### config.mk
export PLATFORM = asap7
export DESIGN_NAME = scale_pipeline
export DESIGN_NICKNAME = d
export VERILOG_FILES = /design/src/rtl/scale_pipeline.sv
export SDC_FILE = /design/constraint.sdc
export NUM_CORES = 1
export LEC_CHECK = 0
export BUFFER_PORTS_ARGS = -buffer_cell BUFx2_ASAP7_75t_R
export CAP_MARGIN = 25
export CORE_UTILIZATION = 33
export CORNER = WC
export CTS_BUF_LIST = BUFx2_ASAP7_75t_R
export DETAILED_ROUTE_END_ITERATION = 7
export GPL_ROUTABILITY_DRIVEN = 0
export REMOVE_ABC_BUFFERS = 1
export SYNTH_ARGS = -nofsm -noshare
export SYNTH_HDL_FRONTEND = slang
export SYNTH_SLANG_ARGS = --single-unit
### constraint.sdc
# times in ps, capacitances in fF
create_clock -name clock -period 1411 [get_ports clock]
set_clock_uncertainty 20 [all_clocks]
set_input_delay 141.1 -clock clock [delete_from_list [all_inputs] [get_ports clock]]
set_output_delay 141.1 -clock clock [all_outputs]
set_load 5 [all_outputs]
### src/rtl/scale_pipeline.sv
// Elastic multiply pipeline: stage i scales the upstream word by (FACTOR_BASE+i),
// with per-stage valid/ready back-pressure, synchronous flush and a registered occupancy count.
module scale_pipeline #(
    parameter int WIDTH       = 32,
    parameter int STAGES      = 2,
    parameter int FACTOR_BASE = 2
) (
    input  logic                           clock,
    input  logic                           reset,
    input  logic                           io_in_valid,
    output logic                           io_in_ready,
    input  logic [WIDTH-1:0]               io_in_data,
    output logic                           io_out_valid,
    input  logic                           io_out_ready,
    output logic [WIDTH-1:0]               io_out_data,
    input  logic                           io_flush,
    output logic [$clog2(STAGES+1)-1:0]    io_occupancy
);

    localparam int OCC_W = $clog2(STAGES + 1);

    logic [STAGES-1:0] r_valid;
    logic [WIDTH-1:0]  r_data [STAGES];
    logic [OCC_W-1:0]  r_occupancy;

    logic [STAGES:0]   w_ready;
    logic [STAGES-1:0] w_upValid;
    logic [WIDTH-1:0]  w_upData [STAGES];
    logic [WIDTH-1:0]  w_product [STAGES];
    logic [STAGES-1:0] w_load;
    logic [STAGES-1:0] w_validNext;
    logic [OCC_W-1:0]  w_occNext;

    // Ready ripples back from the consumer; a stage can take a word if it is empty
    // or its own word is leaving this cycle. Flush overrides every transfer.
    always_comb begin
        w_ready              = '0;
        w_upValid            = '0;
        w_load               = '0;
        w_validNext          = '0;
        w_occNext            = '0;
        w_ready[STAGES]      = io_out_ready;
        for (int i = STAGES - 1; i >= 0; i--) begin
            w_ready[i] = !r_valid[i] || w_ready[i+1];
        end
        w_upValid[0] = io_in_valid;
        w_upData[0]  = io_in_data;
        for (int i = 1; i < STAGES; i++) begin
            w_upValid[i] = r_valid[i-1];
            w_upData[i]  = r_data[i-1];
        end
        for (int i = 0; i < STAGES; i++) begin
            w_product[i]   = w_upData[i] * WIDTH'(FACTOR_BASE + i);
            w_load[i]      = w_upValid[i] && w_ready[i] && !io_flush;
            w_validNext[i] = io_flush ? 1'b0 : (w_ready[i] ? w_upValid[i] : r_valid[i]);
            w_occNext      = w_occNext + OCC_W'(w_validNext[i]);
        end
    end

    always_ff @(posedge clock or negedge reset) begin
        if (!reset) begin
            r_valid     <= '0;
            r_occupancy <= '0;
        end else begin
            r_valid     <= w_validNext;
            r_occupancy <= w_occNext;
        end
    end

    // Data is only meaningful under its valid bit, so it carries no reset.
    always_ff @(posedge clock) begin
        for (int i = 0; i < STAGES; i++) begin
            if (w_load[i]) begin
                r_data[i] <= w_product[i];
            end
        end
    end

    assign io_in_ready  = w_ready[0] && !io_flush;
    assign io_out_valid = r_valid[STAGES-1];
    assign io_out_data  = r_data[STAGES-1];
    assign io_occupancy = r_occupancy;

endmodule
Yosys cells after proc, flatten, opt, wreduce, memory -nomap -nowiden
Memories as Yosys holds them, arrays and structs flattened.
Index checks and enable logic that the tools add are counted.
Word-level totals
  register bits: 4
  bits in writable memories: 64
  bits of input ports: 37
  output and inout port bits: 36
  word-level logic and storage cells: 23
  memories kept: 1
Operators by class
  add/sub/neg operators: 1
  multipliers: 1
  mux-type cells: 8
  reductions and logical operators: 10
Memory list
  r_data: words 2, width 32, read ports 2, clocked after memory_dff 0, wr ports 2, RTL line 23  | logic [WIDTH-1:0] r_data [STAGES];
Operators with widths (number)
  $mul 32x2->32 const B: 1
  $mux 1: 8
  $logic_and 1x1->1: 5
  $logic_not 1->1: 3
  $add 1x1->2: 1
  $logic_or 1x1->1: 2

Longest topological paths before layout
  word-level depth: 7
  depth in mapped cells: 10
  depth with buffers taken out: 7

Least setup slack after synthesis
Ideal clock, no wire load.
  kind: flip-flop to flip-flop
  start point: mem r_data[0][6]
  end point: mem r_data[1][27] (netlist: r_data[0][59])
  setup time: 7.9 ps
  arrival time: 507.2 ps
  data required time: 1383.1 ps
  setup slack: 875.9 ps
  stages on the path, launching flop included: 10
  path buffers: 2
  period minus slack after synthesis: 535.1 ps
  path through: DFFHQNx1 BUFx6f OR4x1 OA211x2 AO221x1 AND3x2 OA21x2 OR5x1 OA211x2 BUFx6f
RTL lines (RTL line)
  start, declared: 23

==> impl_metrics.json <==
{
  "outcome": "finished, final reports clean",
  "dp_hpwl_um": 1048,
  "synth_seq_cells": 66,
  "dr.pass1.iters": 4,
  "p_leak_uw": 0.8335,
  "min_path_type": "in -> async",
  "timing.max_slew.rel_slack": 0.2721,
  "layout_worst_path_cycle_share": 0.4459,
  "grt_max_degree": 63,
  "io_buffer_count": 70,
  "synthCells": 663,
  "grt_pass1_vias": 4920,
  "die_h_um": 17.22,
  "vias": 5331,
  "cpMostUsedCell": "OR5x1",
  "overflow": 0,
  "fin_crit_ps": 629.2,
  "layout_common_cells": "BUFx2 (80), INVx1 (74), AO21x1 (67), OA21x2 (62), DFFHQNx1 (62)",
  "critPathTopFamily": "simple AND/OR/NAND/NOR gates",
  "clock-sinks": 66,
  "grt_pass1_wl_um": 2331,
  "cts_buffer_depth": 2,
  "worstMarginPinSlew_ps": 232.9,
  "crit_buf_inv": 1,
  "fp-row-count": 56,
  "routedWlPerCell_um": 1.834,
  "wl_um": 1432,
  "ys_seq_area_frac": 0.2562,
  "slew_viol_final": 0,
  "cp_slowest_cell": "DFFHQNx1",
  "ios": 73,
  "die_w_um": 17.22,
  "clk_pin_slew_ps": 58,
  "crit_arrival_ps": 711,
  "r2r_setup_slack_ps": 782,
  "start_util": 0.3333,
  "final_common_cell": "BUFx2",
  "peakVddDrop_mv": 0.5599,
  "ant_nets": 0,
  "worstPathCellList": "INVx1 -> OR5x1 -> AO221x1 -> AND3x1 -> OA21x2 -> OR5x1 -> OA211x2",
  "area.growth.synth_to_final_pct": 4.633,
  "setup.worst_path.end_class": "flip-flop",
  "nFillCells": 1208,
  "nets": 701,
  "coreArea_um2": 229.4,
  "required_ps": 1492,
  "synth_cell_types": 39,
  "avgSynthCellArea_um2": 0.1153,
  "drt_iter0_drc": 240,
  "cts-root-buf": "BUFx2",
  "clkLatencyLatePin_ps": 101,
  "fin_hold_ws_ps": 21.63,
  "grt.total_usage": 0.05900,
  "drc": 0,
  "path_class": "reg -> reg",
  "htreeDepth": 3,
  "ys.flop_type": "DFFHQNx1",
  "cts-buffers-inserted": 9,
  "die_area_um2": 296.6,
  "pwr_density_cell_nw_per_um2": 2508,
  "setup_violations": 0,
  "yosysWarnings": 1,
  "cts_resized": 0,
  "fmax_ghz": 1.589,
  "vias_per_cell": 6.826,
  "max_stage_delay_ps": 162,
  "rsz0062_at_grt": "false",
  "critPathLaunchType": "flip-flop",
  "syn_area_um2": 76.47,
  "setup_tns_ps": 0,
  "cap_violations": 0,
  "cts_tree": "done",
  "final_layout_size_suffix_gt1_frac": 0.3767,
  "cp_max_fo": 15,
  "antenna_cells": 0,
  "hold_viol_final": 0,
  "synth_async_sr_flop_share": 0.06061
}
-- synthesized netlist by cell type, types with 4 or more instances --
library cell	count	area [um2]
BUFx2	83	6.051
INVx1	74	3.237
AO21x1	67	5.861
DFFHQNx1	62	18.08
OA21x2	62	6.328
NOR2x1	42	3.674
NAND2x1	34	2.974
XNOR2x2	27	4.330
AND3x1	24	2.100
OR3x1	21	1.837
XOR2x2	19	3.047
AND2x2	18	1.575
OA22x2	18	2.624
OR4x1	16	1.633
OR5x1	13	1.516
AOI21x1	11	1.283
OAI21x1	9	1.050
OA211x2	8	0.9331
AND4x1	6	0.6124
OR2x2	6	0.5249
AND5x1	5	0.5832
AO22x1	4	0.5249
DFFASRHQNx1	4	1.516
OAI22x1	4	0.5832
-- routing by layer --
layer	global-route usage	vias up	part of all wire	wire length (um)
M7	0	-	0	0
M6	0	0	0	0
M5	0.02178	0	0.037	53
M4	0.01399	67	0.050	71
M3	0.1013	196	0.44	627
M2	0.1534	2836	0.47	679
M1	-	2232	-	-
-- power breakdown --
part / internal (uW) / switching, uW
Sequential: 60.9 / 18.1
Combinational: 52.0 / 45.1
Clock: 6.83 / 16.9
-- worst register-to-register path, stage by stage (launching register included) --
cell	delay (ps)
DFFHQNx1	162
INVx1	85
OR5x1	88
AO221x1	50
AND3x1	42
OA21x2	53
OR5x1	73
OA211x2	59
-- worst paths after layout --
check / depth (start not counted) / from / end
worst max-delay path: 7 / r_data[0][12]$_DFFE_PP_ / r_data[0][58]$_DFFE_PP_
worst min-delay path: 2 / reset / r_valid[1]$_DFF_PN0_
worst max register to register: 7 / r_data[0][12]$_DFFE_PP_ / r_data[0][58]$_DFFE_PP_
worst min register to register: 1 / r_data[0][34]$_DFFE_PP_ / r_data[0][34]$_DFFE_PP_
max in group asynchronous: 2 / reset / io_occupancy[0]$_DFF_PN0_
min in group clock: 2 / io_flush / r_valid[0]$_DFF_PN0_
-- per-stage QoR --
stage / cells / worst slack (ps) / total power [uW] / util / instance area (um2)
2_1_floorplan: 580 / 686.1 / 160.5 / - / 70.14
4_1_cts: 781 / 785.1 / 202.9 / 0.3488 / 80.02
5_1_grt: 781 / 765.9 / 210.0 / 0.3488 / 80.02
3_3_place_gp: 764 / 796.4 / 179.3 / 0.3432 / 78.75
3_5_place_dp: 764 / 791.2 / 179.6 / 0.3432 / 78.75
6_report: 781 / 781.8 / 200.7 / 0.3488 / 80.02
-- what timing repair did --
action	in CTS	in global routing
hold buffers	1	0
endpoints found under the hold margin	4	0
setup buffers	0	0
-- flip-flops by register name, summed over array words and instances, names as in the netlist --
| signal | flops |
|---|---|
| io_occupancy | 2 |
| r_data | 62 |
| r_valid | 2 |
-- layout make-up --
| cell class | count | area [um2] | share of cell area |
|---|---|---|---|
| clock buffers | 9 | 0.6561 | 0.008200 |
| flip-flops and latches | 66 | 19.60 | 0.2449 |
| multi-input cells | 435 | 47.09 | 0.5886 |
| inverters | 74 | 3.237 | 0.04045 |
| well taps | 112 | 3.266 | 0.04082 |
| tie cells | 5 | 0.2187 | 0.002733 |
| repair buffers | 73 | 5.409 | 0.06760 |
| clock inverters | 7 | 0.5395 | 0.006742 |
-- cell families after synthesis --
group | Yosys count | synth area share
buffers and inverters | 160 | 0.1268
adder cells (fa/ha/maj) | 1 | 0.001716
XOR/XNOR | 46 | 0.09647
AND/OR/NAND/NOR | 189 | 0.2303
AO/OA/AOI/OAI | 199 | 0.2873
flip-flops | 66 | 0.2562
other | 2 | 0.001144
(Power assumes the default switching activity.)
